$ cat src/rtl/hazard_pkg.sv
// Shared constants for the hazard skid register: state encoding and the default bubble word.
package hazard_pkg;

  typedef enum logic [1:0] {
    ST_EMPTY = 2'b00,
    ST_ONE   = 2'b01,
    ST_TWO   = 2'b11
  } skid_state_t;

  localparam logic [31:0] NOP_WORD = 32'h0000_0000;

endpackage

$ cat src/rtl/hazard_stat_ctr.sv
// Saturating statistics counter: counts inc cycles, sticks at all-ones, cleared only by clr_n.
module hazard_stat_ctr #(
  parameter int STATW = 16
) (
  input  logic             clk,
  input  logic             clr_n,
  input  logic             inc,
  output logic [STATW-1:0] cnt
);

  always_ff @(posedge clk) begin
    if (!clr_n) begin
      cnt <= '0;
    end else if (inc && (cnt != '1)) begin
      cnt <= cnt + STATW'(1);
    end
  end

endmodule

$ cat src/rtl/hazard_skid_reg.sv
// Two-entry valid/ready skid register with flush-to-bubble between pipeline stages.
// Define HAZ_STAT_EN to add the stall/flush statistics counters and their ports.
module hazard_skid_reg
  import hazard_pkg::*;
#(
  parameter int                   DATAWIDTH = 32,
  parameter logic [DATAWIDTH-1:0] BUBBLE    = DATAWIDTH'(NOP_WORD),
  parameter int                   STATW     = 16
) (
  input  logic                 clk,
  input  logic                 clr_n,
  input  logic                 flush,
  input  logic                 in_valid,
  output logic                 in_ready,
  input  logic [DATAWIDTH-1:0] in_data,
  output logic                 out_valid,
  input  logic                 out_ready,
  output logic [DATAWIDTH-1:0] out_data
`ifdef HAZ_STAT_EN
  ,
  output logic [STATW-1:0]     stat_stall_cnt,
  output logic [STATW-1:0]     stat_flush_cnt
`endif
);

  if (DATAWIDTH < 1 || STATW < 1) begin : g_param_chk
    $error("hazard_skid_reg: DATAWIDTH and STATW must be positive");
  end

  skid_state_t          state;
  logic [DATAWIDTH-1:0] main_slot;
  logic [DATAWIDTH-1:0] skid_slot;
  logic                 in_fire;
  logic                 out_fire;

  assign in_fire  = in_valid & in_ready;
  assign out_fire = out_valid & out_ready;
  assign out_data = main_slot;

  // in_ready and out_valid are their own flops so neither port sees a combinational path.
  always_ff @(posedge clk) begin
    if (!clr_n || flush) begin
      state     <= ST_EMPTY;
      in_ready  <= 1'b1;
      out_valid <= 1'b0;
      main_slot <= BUBBLE;
      skid_slot <= BUBBLE;
    end else begin
      unique case (state)
        ST_EMPTY: begin
          if (in_fire) begin
            state     <= ST_ONE;
            out_valid <= 1'b1;
            main_slot <= in_data;
          end
        end
        ST_ONE: begin
          if (in_fire && out_fire) begin
            main_slot <= in_data;
          end else if (in_fire) begin
            state     <= ST_TWO;
            in_ready  <= 1'b0;
            skid_slot <= in_data;
          end else if (out_fire) begin
            state     <= ST_EMPTY;
            out_valid <= 1'b0;
            main_slot <= BUBBLE;
          end
        end
        ST_TWO: begin
          if (out_fire) begin
            state     <= ST_ONE;
            in_ready  <= 1'b1;
            main_slot <= skid_slot;
            skid_slot <= BUBBLE;
          end
        end
        default: begin
          state     <= ST_EMPTY;
          in_ready  <= 1'b1;
          out_valid <= 1'b0;
          main_slot <= BUBBLE;
          skid_slot <= BUBBLE;
        end
      endcase
    end
  end

`ifdef HAZ_STAT_EN
  logic stall_inc;
  logic flush_inc;

  // A flush cycle is not a stall; a flush of an empty stage discards nothing.
  assign stall_inc = out_valid & ~out_ready & ~flush;
  assign flush_inc = flush & (state != ST_EMPTY);

  hazard_stat_ctr #(.STATW(STATW)) u_stall_ctr (
    .clk   (clk),
    .clr_n (clr_n),
    .inc   (stall_inc),
    .cnt   (stat_stall_cnt)
  );

  hazard_stat_ctr #(.STATW(STATW)) u_flush_ctr (
    .clk   (clk),
    .clr_n (clr_n),
    .inc   (flush_inc),
    .cnt   (stat_flush_cnt)
  );
`endif

endmodule

$ cat config.mk
export PLATFORM = asap7
export DESIGN_NAME = hazard_skid_reg
export DESIGN_NICKNAME = d
export VERILOG_FILES = /design/src/rtl/hazard_pkg.sv /design/src/rtl/hazard_stat_ctr.sv /design/src/rtl/hazard_skid_reg.sv
export SDC_FILE = /design/constraint.sdc
export NUM_CORES = 1
export LEC_CHECK = 0
export BUFFER_PORTS_ARGS = -buffer_cell BUFx2_ASAP7_75t_R
export CORE_MARGIN = 2
export CORE_UTILIZATION = 45
export CORNER = BC
export DETAILED_ROUTE_END_ITERATION = 8
export PLACE_DENSITY = 0.68
export SYNTH_ARGS = -nofsm -noshare
export SYNTH_HDL_FRONTEND = slang
export SYNTH_SLANG_ARGS = --single-unit
$ cat constraint.sdc
# times in ps, capacitances in fF
create_clock -name clk -period 250 [get_ports clk]
set_clock_uncertainty 20 [all_clocks]
set_input_delay 25 -clock clk [delete_from_list [all_inputs] [get_ports clk]]
set_output_delay 25 -clock clk [all_outputs]
set_load 5 [all_outputs]
==> results.toml <==
[die]
die-area_um2 = 209
core_um2 = 106
initial_core_util = 0.463
num_io_pins = 71
die_h_um = 14.5
fp.dieW_um = 14.5
rows = 38

[global_routing]
track_usage = 0.0616
grt_first_pass_wirelength_um = 1740
grt_max_degree = 47
grt_pass1_vias = 3656
gr-total-overflow = 0

[power]
p_clk_frac = 0.385
cellPowerDensity_nw_per_um2 = 16000
p_sw_w = 0.000258
peakVddDrop_v = 0.00633
p_int_w = 0.000720
combPwrFrac = 0.172
p_leak_nw = 38.8
seqPwrFrac = 0.443
switching_share = 0.264

[cells_and_area]
layout_commonest_cell = "BUFx2"
final_nets = 549
area_delta_synth_final_pct = 23.7
n_antenna_cell = 0
layout-drive-gt1-share = 0.538
fillCellCount = 590
final_cell_mix = "BUFx2, DFFHQNx1, INVx1"

[yosys]
syn_nets = 421
yosys_warnings = 1
synth_area_per_cell_um2 = 0.128
synthCells = 384
synth_cell_types = 24
synth_area_um2 = 49.3
ys_ff_latch = 68
synth_seq_area_share = 0.402

[placement]
hpwl_um = 701
portBuffers = 70
gp_congestion = 0.531
dp_slack_ps = 32.4

[clock_network]
clkSinkCount = 68
clk_pin_slew_ps = 28
clk_latency_ps = 47
numCtsBuffers = 9
cts_tree = "done"
clockRootBuffer = "BUFx2"
htree_levels = 3
postCtsSetupBuffers = 0
clock_path_buffers = 2

[sta]
setup_violations = 0
slew_headroom = 0.698
postLayoutSetupSlackWorst_ps = 31.7
rsz0062_at_grt = "false"
drv_slew = 0
tightest_slew_ps = 96.5
finalSetupTns_ps = 0
hold_viol = 0
final.min_clock_period_ps = 218
max_freq_ghz = 4.58
fin_crit_sh = 0.873

[drt]
viasPerCell = 6.51
vias = 3863
dr_wl_m4_um = 84
wl_m2_um = 422
wl_m3_um = 488
wl_um = 1050
wl_per_cell_um = 1.76
first_pass_iters = 4
antenna_left = 0
first_iter_violations = 113
drc = 0

[critical_path]
crit_type = "reg2reg"
start_kind = "flop"
crit_path_end_kind = "flop"
crit_fanout = 32
crit_arrival_ps = 238
crit_required_ps = 269

[run_status]
status = "completed"

[min_path]
hp-class = "in2reg"

[run]
timing.max_cap.violations = 0
[cells by family after synthesis]
group / synth area share
AOI/OAI and AO/OA: 0.184
and+or+nand+nor: 0.268
DFF: 0.402
buffers and inverters: 0.146
[cell usage after synthesis]
master    instances  share of area
AND4x2            7          0.017
AOI21x1           2         0.0047
OAI21x1           2         0.0047
BUFx12f           4          0.021
BUFx3             5         0.0089
INVx4             2         0.0035
AND2x2           33          0.059
AND3x2           30          0.062
AND4x1           26          0.054
AO21x1            4         0.0071
OR2x2             1         0.0018
INVx1            67          0.059
OA211x2           1         0.0024
NAND2x1          32          0.057
BUFx2            14          0.021
AND3x1            6          0.011
OA21x2            4         0.0083
BUFx6f           10          0.030
NOR2x1            1         0.0018
DFFHQNx1         68           0.40
NAND2x2           2         0.0059
BUFx4f            1         0.0024
AO21x2           30          0.062
AO221x1          32          0.095
[repair_timing]
| item | in CTS | in global routing |
|---|---|---|
| endpoints found under the hold margin | 67 | 0 |
| endpoints found under the setup margin | 0 | 0 |
| hold buffers | 68 | 0 |
| gates resized for setup | 0 | 0 |
[cell type report]
cell class | count | area (um2) | area share
clock buffer | 13 | 2.00 | 0.0328
sequential | 68 | 19.8 | 0.325
clock inverter | 3 | 0.219 | 0.00359
multi-input combinational | 213 | 22.3 | 0.366
tap | 76 | 2.22 | 0.0363
timing repair buffer | 151 | 11.3 | 0.186
inverter | 69 | 3.11 | 0.0509
[metrics by stage]
| step | cells | area [um2] | utilization | hold WS, ps | power [W] |
|---|---|---|---|---|---|
| 2_1_floorplan | 384 | 49.3 | - | 16.9 | 0.000574 |
| 3_3_place_gp | 509 | 53.8 | 0.506 | 25.7 | 0.000595 |
| 3_5_place_dp | 509 | 53.8 | 0.506 | 25.7 | 0.000595 |
| 4_1_cts | 593 | 61.0 | 0.573 | 1.85 | 0.000979 |
| 5_1_grt | 593 | 61.0 | 0.573 | 2.41 | 0.00100 |
| 6_report | 593 | 61.0 | 0.573 | 2.81 | 0.000978 |
[per-layer routing]
metal / vias to the layer above / GRT usage
M1: 1550 / -
M2: 2031 / 0.137
M3: 224 / 0.118
M4: 56 / 0.0207
M5: 2 / 0.0248
M6: 0 / 0
M7: - / 0
[sequential cells by signal (all words and copies together), names as in the netlist]
signal / count
out_data: 32
state: 2
in_ready: 1
out_valid: 1
skid_slot: 32
[power by group through the flow]
stage | logic [W] | clock network (W) | registers, W
2_1_floorplan | 0.000125 | 0 | 0.000449
3_3_place_gp | 0.000145 | 0 | 0.000450
5_1_grt | 0.000176 | 0.000389 | 0.000434
3_5_place_dp | 0.000146 | 0 | 0.000450
6_report | 0.000168 | 0.000376 | 0.000433
4_1_cts | 0.000169 | 0.000377 | 0.000433
[worst max-delay path, cell delays in order, from the launching register on]
cell      delay, ps
DFFHQNx1         57
INVx4            11
AND4x1           22
OA21x2           43
AO221x1          32
AND3x2           20
[worst paths after layout]
kind | from | end | slack, ps | cells past startpoint
worst min register to register | out_data[9] | out_data[9] | 27 | 2
worst max register to register | in_ready | out_data[8] | 32 | 5
worst max-delay path | in_ready | out_data[8] | 32 | 5
worst min-delay path | in_data[31] | skid_slot[31] | 3 | 5
(Power assumes the default switching activity.)
